<file path="config.mk">
export PLATFORM = ihp-sg13g2
export DESIGN_NAME = otter_cu_fsm_flat
export DESIGN_NICKNAME = d
export VERILOG_FILES = /design/src/rtl/otter_cu_pkg.sv /design/src/rtl/otter_cu_fsm_if.sv /design/src/rtl/otter_cu_fsm.sv /design/src/flat_wrapper.sv
export SDC_FILE = /design/constraint.sdc
export NUM_CORES = 1
export LEC_CHECK = 0
export ABC_AREA = 1
export BUFFER_PORTS_ARGS = -buffer_cell sg13g2_buf_2
export CAP_MARGIN = 25
export CORE_AREA = 20 20 83 86
export DETAILED_ROUTE_END_ITERATION = 12
export DIE_AREA = 0 0 103 106
export HOLD_SLACK_MARGIN = 0.12
export PLACE_DENSITY = 0.36
export SKIP_CTS_REPAIR_TIMING = 1
export SYNTH_ARGS = -nofsm -noshare
export SYNTH_HDL_FRONTEND = slang
export SYNTH_SLANG_ARGS = --single-unit
</file>
<file path="constraint.sdc">
create_clock -name CLK -period 0.8 [get_ports CLK]
set_clock_uncertainty 0.15 [all_clocks]
set_input_delay 0.08 -clock CLK [delete_from_list [all_inputs] [get_ports CLK]]
set_output_delay 0.08 -clock CLK [all_outputs]
set_load 0.005 [all_outputs]
</file>
<file path="src/rtl/otter_cu_pkg.sv">
// otter_cu_pkg: shared state enum, opcode and SYSTEM func3 constants for the OTTER control unit and decoder
package otter_cu_pkg;
    typedef enum logic [2:0] {
        ST_INIT  = 3'd0,
        ST_FETCH = 3'd1,
        ST_EXEC  = 3'd2,
        ST_WB    = 3'd3,
        ST_INTR  = 3'd4
`ifdef CU_MEM_WAIT_EN
        , ST_MEM_WAIT = 3'd5
`endif
    } state_t;
    localparam logic [6:0] OPC_OP     = 7'b0110011;
    localparam logic [6:0] OPC_OP_IMM = 7'b0010011;
    localparam logic [6:0] OPC_LUI    = 7'b0110111;
    localparam logic [6:0] OPC_AUIPC  = 7'b0010111;
    localparam logic [6:0] OPC_JAL    = 7'b1101111;
    localparam logic [6:0] OPC_JALR   = 7'b1100111;
    localparam logic [6:0] OPC_BRANCH = 7'b1100011;
    localparam logic [6:0] OPC_STORE  = 7'b0100011;
    localparam logic [6:0] OPC_LOAD   = 7'b0000011;
    localparam logic [6:0] OPC_SYSTEM = 7'b1110011;
    localparam logic [2:0] F3_MRET    = 3'b000;
    localparam logic [2:0] F3_CSRRW   = 3'b001;
endpackage

</file>
<file path="src/rtl/otter_cu_fsm_if.sv">
// otter_cu_fsm_if: control-unit bundle between the FSM and the datapath
//   master (FSM): reads IR_OPCODE, IR_FUNC3, INTR, CSR_MIE, MEM_RDY;
//                 drives PC_WRITE, REG_WRITE, MEM_WE2, MEM_RDEN1, MEM_RDEN2,
//                 CSR_WE, INT_TAKEN, ILLEGAL and the 3-bit debug STATE
//   slave (datapath): the mirror image
interface otter_cu_fsm_if;
    logic [6:0] IR_OPCODE;
    logic [2:0] IR_FUNC3;
    logic       INTR;
    logic       CSR_MIE;
    logic       MEM_RDY;
    logic       PC_WRITE;
    logic       REG_WRITE;
    logic       MEM_WE2;
    logic       MEM_RDEN1;
    logic       MEM_RDEN2;
    logic       CSR_WE;
    logic       INT_TAKEN;
    logic       ILLEGAL;
    logic [2:0] STATE;
    modport master (
        input  IR_OPCODE, IR_FUNC3, INTR, CSR_MIE, MEM_RDY,
        output PC_WRITE, REG_WRITE, MEM_WE2, MEM_RDEN1, MEM_RDEN2, CSR_WE, INT_TAKEN, ILLEGAL, STATE
    );
    modport slave (
        output IR_OPCODE, IR_FUNC3, INTR, CSR_MIE, MEM_RDY,
        input  PC_WRITE, REG_WRITE, MEM_WE2, MEM_RDEN1, MEM_RDEN2, CSR_WE, INT_TAKEN, ILLEGAL, STATE
    );
endinterface

</file>
<file path="src/rtl/otter_cu_fsm.sv">
// otter_cu_fsm: OTTER multicycle control unit (INIT/FETCH/EXEC/WB/INTR state machine)
//   CLK   rising-edge clock
//   RST_N asynchronous active-low reset, forces INIT and all strobes low
//   cu    otter_cu_fsm_if.master: instruction fields, interrupt inputs, datapath strobes, STATE
//   Define CU_MEM_WAIT_EN to route loads/stores through a MEM_WAIT state gated by MEM_RDY.
module otter_cu_fsm
    import otter_cu_pkg::*;
(
    input  logic          CLK,
    input  logic          RST_N,
    otter_cu_fsm_if.master cu
);
    state_t state_q, state_d;
    logic   int_pend;
    assign int_pend = cu.INTR & cu.CSR_MIE;
    assign cu.STATE = state_q;
`ifndef CU_MEM_WAIT_EN
    logic unused_mem_rdy;
    assign unused_mem_rdy = cu.MEM_RDY;
`endif
    always_ff @(posedge CLK or negedge RST_N)
        if (!RST_N) state_q <= ST_INIT;
        else        state_q <= state_d;
    // Strobes are decoded from state_q, so asserting reset clears them without a clock.
    always_comb begin
        state_d      = state_q;
        cu.PC_WRITE  = 1'b0;
        cu.REG_WRITE = 1'b0;
        cu.MEM_WE2   = 1'b0;
        cu.MEM_RDEN1 = 1'b0;
        cu.MEM_RDEN2 = 1'b0;
        cu.CSR_WE    = 1'b0;
        cu.INT_TAKEN = 1'b0;
        cu.ILLEGAL   = 1'b0;
        case (state_q)
            ST_INIT:  state_d = ST_FETCH;
            ST_FETCH: begin
                cu.MEM_RDEN1 = 1'b1;
                state_d      = ST_EXEC;
            end
            ST_EXEC: begin
                cu.PC_WRITE = 1'b1;
                state_d     = int_pend ? ST_INTR : ST_FETCH;
                case (cu.IR_OPCODE)
                    OPC_OP, OPC_OP_IMM, OPC_LUI, OPC_AUIPC, OPC_JAL, OPC_JALR: cu.REG_WRITE = 1'b1;
                    OPC_BRANCH: ;
                    OPC_STORE: begin
                        cu.MEM_WE2 = 1'b1;
`ifdef CU_MEM_WAIT_EN
                        cu.PC_WRITE = 1'b0;
                        state_d     = ST_MEM_WAIT;
`endif
                    end
                    OPC_LOAD: begin
                        cu.MEM_RDEN2 = 1'b1;
                        cu.PC_WRITE  = 1'b0;
`ifdef CU_MEM_WAIT_EN
                        state_d = ST_MEM_WAIT;
`else
                        state_d = ST_WB;
`endif
                    end
                    OPC_SYSTEM: begin
                        cu.REG_WRITE = cu.IR_FUNC3 == F3_CSRRW;
                        cu.CSR_WE    = cu.IR_FUNC3 == F3_CSRRW;
                        cu.ILLEGAL   = cu.IR_FUNC3 != F3_CSRRW && cu.IR_FUNC3 != F3_MRET;
                    end
                    default: cu.ILLEGAL = 1'b1;
                endcase
            end
            ST_WB: begin
                cu.REG_WRITE = 1'b1;
                cu.PC_WRITE  = 1'b1;
                state_d      = int_pend ? ST_INTR : ST_FETCH;
            end
            ST_INTR: begin
                cu.INT_TAKEN = 1'b1;
                cu.PC_WRITE  = 1'b1;
                state_d      = ST_FETCH;
            end
`ifdef CU_MEM_WAIT_EN
            // IR is still valid here, so it tells load from store without extra state.
            ST_MEM_WAIT: begin
                if (cu.IR_OPCODE == OPC_LOAD) begin
                    cu.MEM_RDEN2 = 1'b1;
                    state_d      = cu.MEM_RDY ? ST_WB : ST_MEM_WAIT;
                end else begin
                    cu.MEM_WE2  = 1'b1;
                    cu.PC_WRITE = cu.MEM_RDY;
                    state_d     = !cu.MEM_RDY ? ST_MEM_WAIT : int_pend ? ST_INTR : ST_FETCH;
                end
            end
`endif
            default: state_d = ST_INIT;
        endcase
    end
endmodule

</file>
<file path="src/flat_wrapper.sv">
// flat-port wrapper written by rule: the top's interface ports become plain ports
module otter_cu_fsm_flat import otter_cu_pkg::*;
  (CLK, RST_N, cu_IR_OPCODE, cu_IR_FUNC3, cu_INTR, cu_CSR_MIE, cu_MEM_RDY, cu_PC_WRITE, cu_REG_WRITE, cu_MEM_WE2, cu_MEM_RDEN1, cu_MEM_RDEN2, cu_CSR_WE, cu_INT_TAKEN, cu_ILLEGAL, cu_STATE);
  otter_cu_fsm_if cu_i ();
  input  logic CLK;
  input  logic RST_N;
  input wire logic [$bits(cu_i.IR_OPCODE)-1:0] cu_IR_OPCODE;
  input wire logic [$bits(cu_i.IR_FUNC3)-1:0] cu_IR_FUNC3;
  input wire logic [$bits(cu_i.INTR)-1:0] cu_INTR;
  input wire logic [$bits(cu_i.CSR_MIE)-1:0] cu_CSR_MIE;
  input wire logic [$bits(cu_i.MEM_RDY)-1:0] cu_MEM_RDY;
  output wire logic [$bits(cu_i.PC_WRITE)-1:0] cu_PC_WRITE;
  output wire logic [$bits(cu_i.REG_WRITE)-1:0] cu_REG_WRITE;
  output wire logic [$bits(cu_i.MEM_WE2)-1:0] cu_MEM_WE2;
  output wire logic [$bits(cu_i.MEM_RDEN1)-1:0] cu_MEM_RDEN1;
  output wire logic [$bits(cu_i.MEM_RDEN2)-1:0] cu_MEM_RDEN2;
  output wire logic [$bits(cu_i.CSR_WE)-1:0] cu_CSR_WE;
  output wire logic [$bits(cu_i.INT_TAKEN)-1:0] cu_INT_TAKEN;
  output wire logic [$bits(cu_i.ILLEGAL)-1:0] cu_ILLEGAL;
  output wire logic [$bits(cu_i.STATE)-1:0] cu_STATE;
  assign cu_i.IR_OPCODE = cu_IR_OPCODE;
  assign cu_i.IR_FUNC3 = cu_IR_FUNC3;
  assign cu_i.INTR = cu_INTR;
  assign cu_i.CSR_MIE = cu_CSR_MIE;
  assign cu_i.MEM_RDY = cu_MEM_RDY;
  assign cu_PC_WRITE = cu_i.PC_WRITE;
  assign cu_REG_WRITE = cu_i.REG_WRITE;
  assign cu_MEM_WE2 = cu_i.MEM_WE2;
  assign cu_MEM_RDEN1 = cu_i.MEM_RDEN1;
  assign cu_MEM_RDEN2 = cu_i.MEM_RDEN2;
  assign cu_CSR_WE = cu_i.CSR_WE;
  assign cu_INT_TAKEN = cu_i.INT_TAKEN;
  assign cu_ILLEGAL = cu_i.ILLEGAL;
  assign cu_STATE = cu_i.STATE;
  otter_cu_fsm u_core (.CLK(CLK), .RST_N(RST_N), .cu(cu_i));
endmodule
</file>
Yosys cells after proc, flatten, opt, wreduce, memory -nomap -nowiden
Index checks and enable logic that the tools add are counted.
Widths: inputs -> output; s select.

word-level totals
  input port bits = 15
  output and inout bits = 11
  word-level logic and storage cells = 42
  register bits = 3

operators by class
  mux-type cells = 17
  bitwise logic cells = 1
  equal/unequal tests = 16
  reduce and logical (&&, ||, !) cells = 7

operators with widths
  kind                count
  $eq 7x7->1 const B  4
  $eq 7x6->1 const B  3
  $eq 7x5->1 const B  2
  $pmux 3 s4          1
  $mux 1              10
  $reduce_or 9->1     1
  $pmux 1 s2          4
  $eq 7x2->1 const B  1
  $eq 3x1->1 const B  2
  $eq 3x2->1 const B  2
  $mux 3              2
  $reduce_or 6->1     1
  $reduce_or 2->1     2
  $eq 3x3->1 const B  1
  $logic_not 3->1     1
  $ne 3x1->1 const B  1
  $reduce_bool 3->1   1
  $and 1x1->1         1
  $logic_and 1x1->1   1

Longest topological paths before layout
Gate-level depths: netlist (run 1).

  word-level depth = 4
  depth in mapped cells = 6
  depth with buffers taken out = 6

Worst setup path after synthesis (run 1)
OpenSTA, ideal clock, no wires.

  path type = reg2reg
  start point = register u_core.state_q[1], in the netlist u_core.cu.STATE[1]
  end point = register u_core.state_q[1], in the netlist u_core.cu.STATE[1]
  path slack = -48 ps
  cell stages (with the launch flop) = 7
  setup time = 121 ps
  path buffers = 0
  required time = 529 ps
  clock period less this slack = 848 ps
  arrival = 576 ps
  cells stage by stage = dfrbpq_1 inv_4 nor2_2 nand2_2 inv_4 nand3_1 nand2b_1

between the ends
  cells in the longest elaborated chain, start to end = 3
  elaborated cells on any way between the ends = 7
  classes of those cells = eq/ne (4); mux (1); reduce/logical (2)

RTL lines
  what                                           line                text
  from (decl)                                    otter_cu_fsm.sv:13  state_t state_q, state_d;
  from (signal assigned)                         otter_cu_fsm.sv:23  else state_q <= state_d;
  $eq 3x3->1 or $logic_not 3->1 (tied branches)  otter_cu_fsm.sv:35  case (state_q)
  $reduce_or 2->1 (no source line)               n/a
  $pmux 3 s4 (*)                                 otter_cu_fsm.sv:35
  net u_core.state_d[1]                          otter_cu_fsm.sv:13

Mark *: on every way through the listed nets, which the timed path passes. The rest lies on a longest branch.

Worst setup path in the final report (run 1)
  start point = register u_core.state_q[1], in the netlist u_core.cu.STATE[1]
  end point = output cu_ILLEGAL

between the ends
  cells in the longest elaborated chain, start to end = 2

RTL lines
  what        line                text
  $eq 3x2->1  otter_cu_fsm.sv:35
  $mux 1      otter_cu_fsm.sv:35
  to (decl)   flat_wrapper.sv:19  output wire logic [$bits(cu_i.ILLEGAL)-1:0] cu_ILLEGAL;

No other way between the ends.

==> results of run 1 <==
==> logic make-up after synthesis <==
kind of cell,synth area share [%]
simple gates,58.9
flops,25.2
compound gates,5.61
buf+inv,10.3
==> per-stage QoR <==
stage | hold WS [ps] | total power [mW] | std cells
finish | -27.9 | 0.983 | 104
global route | -28.0 | 1.06 | 104
CTS | -29.5 | 0.940 | 99
detailed placement | 114 | 0.813 | 95
global placement | 113 | 0.820 | 95
floorplan | 27.0 | 0.531 | 52
==> synthesized netlist by cell type, types with 2 or more instances <==
library cell  count
nor2b_1           4
dfrbpq_1          3
nor3_1            2
nand3_1           8
inv_1             7
nand2_1           9
nand2b_1          3
nand2_2           3
inv_4             2
nor2b_2           2
nor2_2            3
==> layout by cell type, fill, tap and decap left out <==
cell,count
o21ai_1,1
dfrbpq_1,2
nor2_1,1
nor2b_2,3
inv_1,7
a21oi_2,1
a21oi_1,1
nor3_2,3
inv_2,1
nor2_2,3
dfrbpq_2,1
nand2b_1,3
nand3_1,8
nand2_1,7
nor2b_1,3
inv_4,2
buf_1,23
nand2_2,5
dlygate4sd3_1,1
or2_1,1
buf_2,27
==> critical path, stage by stage (launching register included) <==
cell	delay (ps)
dfrbpq_2	200
inv_4	30
nor2_2	60
nand2_2	90
a21oi_2	90
nand3_1	90
nand2_1	50
buf_2	80
==> layer usage <==
layer   GRT usage, %  vias up
Metal5             0        -
Metal4             0        0
Metal3          3.69        0
Metal2          6.07      169
Metal1             -      269
==> where the power goes <==
part           internal [mW]  switching, mW
clock                 0.0767         0.0451
combinational          0.287          0.262
sequential             0.287         0.0254
==> layout make-up <==
cell class                 instances  area [sq um]
timing repair buffer              48           401
multi-input combinational         40           401
clock inverter                     1          5.44
sequential                         3           149
fill                             287          2730
inverter                           9          61.7
clock buffer                       3          27.2
==> path summary, 6_finish.rpt <==
path                                         start                 end  cells after the start
max in group asynchronous                    RST_N  u_core.cu.STATE[1]                      2
worst min-delay path                       cu_INTR  u_core.cu.STATE[2]                      3
worst max-delay path            u_core.cu.STATE[1]          cu_ILLEGAL                      7
worst min register to register  u_core.cu.STATE[1]  u_core.cu.STATE[1]                      3
min in group asynchronous                    RST_N  u_core.cu.STATE[2]                      2
worst max register to register  u_core.cu.STATE[1]  u_core.cu.STATE[0]                      7
==> metrics.csv, run 1 <==
stage,metric,value,unit
global_route,vias in the first global route,489,
sta,Final TNS setup,-1570,ps
finish,ant diodes,0,
floorplan,core area,0.00377,sq mm
sta,crit share post-route,129,%
critical_path,crit-path max FO,3,
sta,unrepaired setup endpoints after global routing,true,
clocking,Worst-path clk slew,30,ps
drt,Residual DRC,0,
drt,drt via density,4.21,
sta,Hold Fails Final Rpt,1,
global_route,GR Util All Layers,2.35,%
finish,final core occ,27.7,%
critical_path,Crit. End Element,primary output,
sta,crit path time final,1030,ps
finish,fin area,0.00105,sq mm
placement,post-place setup slack,-127,ps
global_route,first-pass GRT wire length,2760,microns
drt,DRT iter0 DRCs,13,
status,failing checks,"negative hold slack, negative setup slack",
yosys,Synthesis Warnings,1,
yosys,top_reg_cell synth,dfrbpq_1,
sta,worst-margin pin slew,105,ps
power,pwr dens,941,mW/mm^2
global_route,GRT overflow,0,
yosys,Yosys reg bits,3,
yosys,Synth top area share,25.2,%
yosys,Synth area leaders,"dfrbpq_1 25%, nand3_1 12%, nand2_1 11%",
status,status,finished with violations,
finish,share of layout cells above drive strength 1,44.2,%
yosys,synthesized area,582,sq um
critical_path,"Req. time, crit path",570,ps
power,Worst VDD drop,0.00396,V
clocking,H-tree depth,1,
drt,DRT antenna net count,0,
min_path,min-delay worst type,primary input to register,
floorplan,number of top-level pins,26,
yosys,Mapped Nets,67,
clocking,CTS max path bufs,2,
yosys,count of cell types in the netlist,17,
yosys,Synth Area per Inst,11.2,sq um
critical_path,worst endpoint data arrival time,800,ps
global_route,largest net degree at the start of global routing,6,
floorplan,Die X,103,microns
global_route,antenna violations before repair,0,
floorplan,Die Footprint,0.0109,sq mm
sta,Max Fclk,968,MHz
finish,max reg flops,3,
sta,max-fanout violation count,0,
clocking,CTS tree,done,
placement,IO buf count,24,
sta,# setup viols final,11,
floorplan,row count,16,
critical_path,Register-to-Register Setup Slack,-110,ps
drt,Top Metal Used,Metal3,
drt,DR WL/cell,17.1,microns
clocking,Num CTS Buffers,3,
yosys,Yosys top cell by area,dfrbpq_1,
clocking,root buffer cell,buf_2,
finish,Area Overhead vs Synth,79.4,%
power,leak pwr,171,nW
sta,final worst slack,-233,ps
yosys,Syn Inst Count,52,
finish,nets@finish,120,
floorplan,initial core utilization,15.4,%
critical_path,Startpoint Class,register,
sta,Worst slew margin,95.8,%
sta,final hold slack,-27.9,ps
floorplan,Die H,106,microns
placement,dpl cell area,940,sq um
clocking,Worst-Skew Late Latency,130,ps
placement,DP HPWL,1550,microns
floorplan,Tapcells,0,
sta,final slew viol count,0,
drt,Routed Metal4 length,0,microns
drt,total number of vias,438,
critical_path,Crit Path Class,register to primary output,
job,maxcap violations,0,
drt,Metal3 WL,706,microns
drt,WL Metal2,1080,microns
clocking,CTS Sinks,3,
drt,final WL,1780,microns
drt,Pre-antenna DRT Iters,2,
placement,routability cong.,0.526,
yosys,sequential share of the synthesized area,25.2,%
(Power assumes the default switching activity.)
==> run 2, diff against run 1 <==
RECOVER_POWER = 100   (was unset)
==> metrics.csv, run 2 (synthesis results as in run 1) <==
stage,metric,value,unit
status,status,finished with violations,
status,failing checks,"negative hold slack, negative setup slack",
critical_path,"Req. time, crit path",570,ps
floorplan,row count,16,
drt,Residual DRC,0,
sta,final worst slack,-235,ps
finish,share of layout cells above drive strength 1,42.3,%
sta,max-fanout violation count,0,
floorplan,initial core utilization,15.4,%
job,maxcap violations,0,
sta,crit path time final,1040,ps
sta,crit share post-route,129,%
critical_path,Crit. End Element,primary output,
clocking,CTS Sinks,3,
finish,most frequent cells in the layout,"25 x buf_2, 25 x buf_1, 8 x nand3_1",
clocking,Worst-Skew Late Latency,130,ps
clocking,Worst-path clk slew,30,ps
critical_path,worst endpoint data arrival time,810,ps
clocking,Num CTS Buffers,3,
floorplan,number of top-level pins,26,
finish,area of the multi-input gates,401,sq um
clocking,H-tree depth,1,
global_route,GRT overflow,0,
critical_path,Startpoint Class,register,
floorplan,Die H,106,microns
floorplan,Tapcells,0,
global_route,largest net degree at the start of global routing,6,
power,Worst VDD drop,0.00396,V
critical_path,Crit Path Class,register to primary output,
placement,DP HPWL,1550,microns
placement,IO buf count,24,
drt,DR WL/cell,17.1,microns
critical_path,CP max-delay cell,dfrbpq_2,
critical_path,CP Buf/Inv Count,2,
floorplan,Die Footprint,0.0109,sq mm
sta,Final TNS setup,-1580,ps
sta,worst-margin pin slew,105,ps
drt,final WL,1780,microns
critical_path,crit-path max FO,3,
sta,final hold slack,-28.1,ps
finish,Area Overhead vs Synth,78.8,%
global_route,vias in the first global route,489,
critical_path,CP top delay family,simple AND/OR/NAND/NOR gates,
sta,# setup viols final,11,
finish,nets@finish,120,
critical_path,worst flop-to-flop path endpoint,u_core.cu.STATE[0],
floorplan,Die X,103,microns
critical_path,worst reg2reg path depth,7,
power,"Power, Total",0.977,mW
drt,drt via density,4.20,
drt,DRT iter0 DRCs,13,
drt,total number of vias,437,
power,pwr dens,938,mW/mm^2
floorplan,core area,0.00377,sq mm
critical_path,Register-to-Register Setup Slack,-110,ps
sta,Worst slew margin,95.8,%
drt,Pre-antenna DRT Iters,2,
global_route,GR Util All Layers,2.35,%
clocking,root buffer cell,buf_2,
placement,routability cong.,0.526,
finish,max reg flops,3,
finish,register area,149,sq um
critical_path,worst-path cell chain,"inv_4, nor2_2, nand2_2, a21oi_2, nand3_1, nand2_1, buf_2",
clocking,CTS tree,done,
critical_path,Crit path depth,7,
sta,unrepaired setup endpoints after global routing,true,
min_path,WHS Path Cells,3,
critical_path,Critical Path Max Stage Delay,200,ps
sta,final slew viol count,0,
min_path,min-delay worst type,primary input to register,
min_path,Hold Crit Start,cu_INTR,
finish,fill cell count,289,
drt,DRT antenna net count,0,
sta,Hold Fails Final Rpt,1,
global_route,first-pass GRT wire length,2760,microns
global_route,antenna violations before repair,0,
sta,Max Fclk,966,MHz
critical_path,reg2reg start,u_core.cu.STATE[1],
finish,ant diodes,0,
min_path,Worst Hold Path EP,u_core.cu.STATE[2],
clocking,CTS max path bufs,2,
power,leak pwr,171,nW
## run 2: cell types whose count changed in the layout (fill, tap and decap cells not counted)
cell	previous run	this run
buf_1	23	25
buf_2	27	25
## run 2: layer usage
metal | vias up | wire length (microns) | global-route usage (%) | part of all wire, %
Metal1 | 268 | - | - | -
Metal2 | 169 | 1070 | 6.07 | 60
Metal3 | 0 | 707 | 3.69 | 40
Metal4 | 0 | 0 | 0 | 0
Metal5 | - | 0 | 0 | 0
## run 2: worst max path at each step
stage / from / endpoint
finish: u_core.cu.STATE[1] / cu_ILLEGAL
global route: u_core.cu.STATE[1] / cu_ILLEGAL
CTS: u_core.cu.STATE[1] / cu_MEM_RDEN2
detailed placement: u_core.cu.STATE[1] / cu_MEM_RDEN2
global placement: u_core.cu.STATE[1] / cu_MEM_RDEN2
floorplan: u_core.cu.STATE[1] / u_core.cu.STATE[1]
## run 2: layout make-up
class,instances,area share [%]
Clock buffer,3,2.61
Clock inverter,1,0.523
Inverter,9,5.92
Multi-Input combinational cell,40,38.5
Sequential cell,3,14.3
Timing Repair Buffer,48,38.2
## run 2: per-stage QoR
stage               util (%)  worst slack (ps)  hold WS, ps  cell area, sq um  instances
floorplan                  -             -24.2         27.0               584         52
global placement        24.9              -131          113               940         95
finish                  27.6              -235        -28.1              1040        104
global route            27.6              -297        -28.0              1040        104
CTS                     25.8              -280        -29.5               973         99
detailed placement      24.9              -127          114               940         95
## run 2: power by group
group / internal, mW / switching, mW
Combinational: 0.281 / 0.261
Sequential: 0.287 / 0.0254
Clock: 0.0767 / 0.0452
Total: 0.645 / 0.332
## run 2: worst min-delay path: stages
cell	delay, ps
buf_2	60
nand2_1	50
nor2_1	40
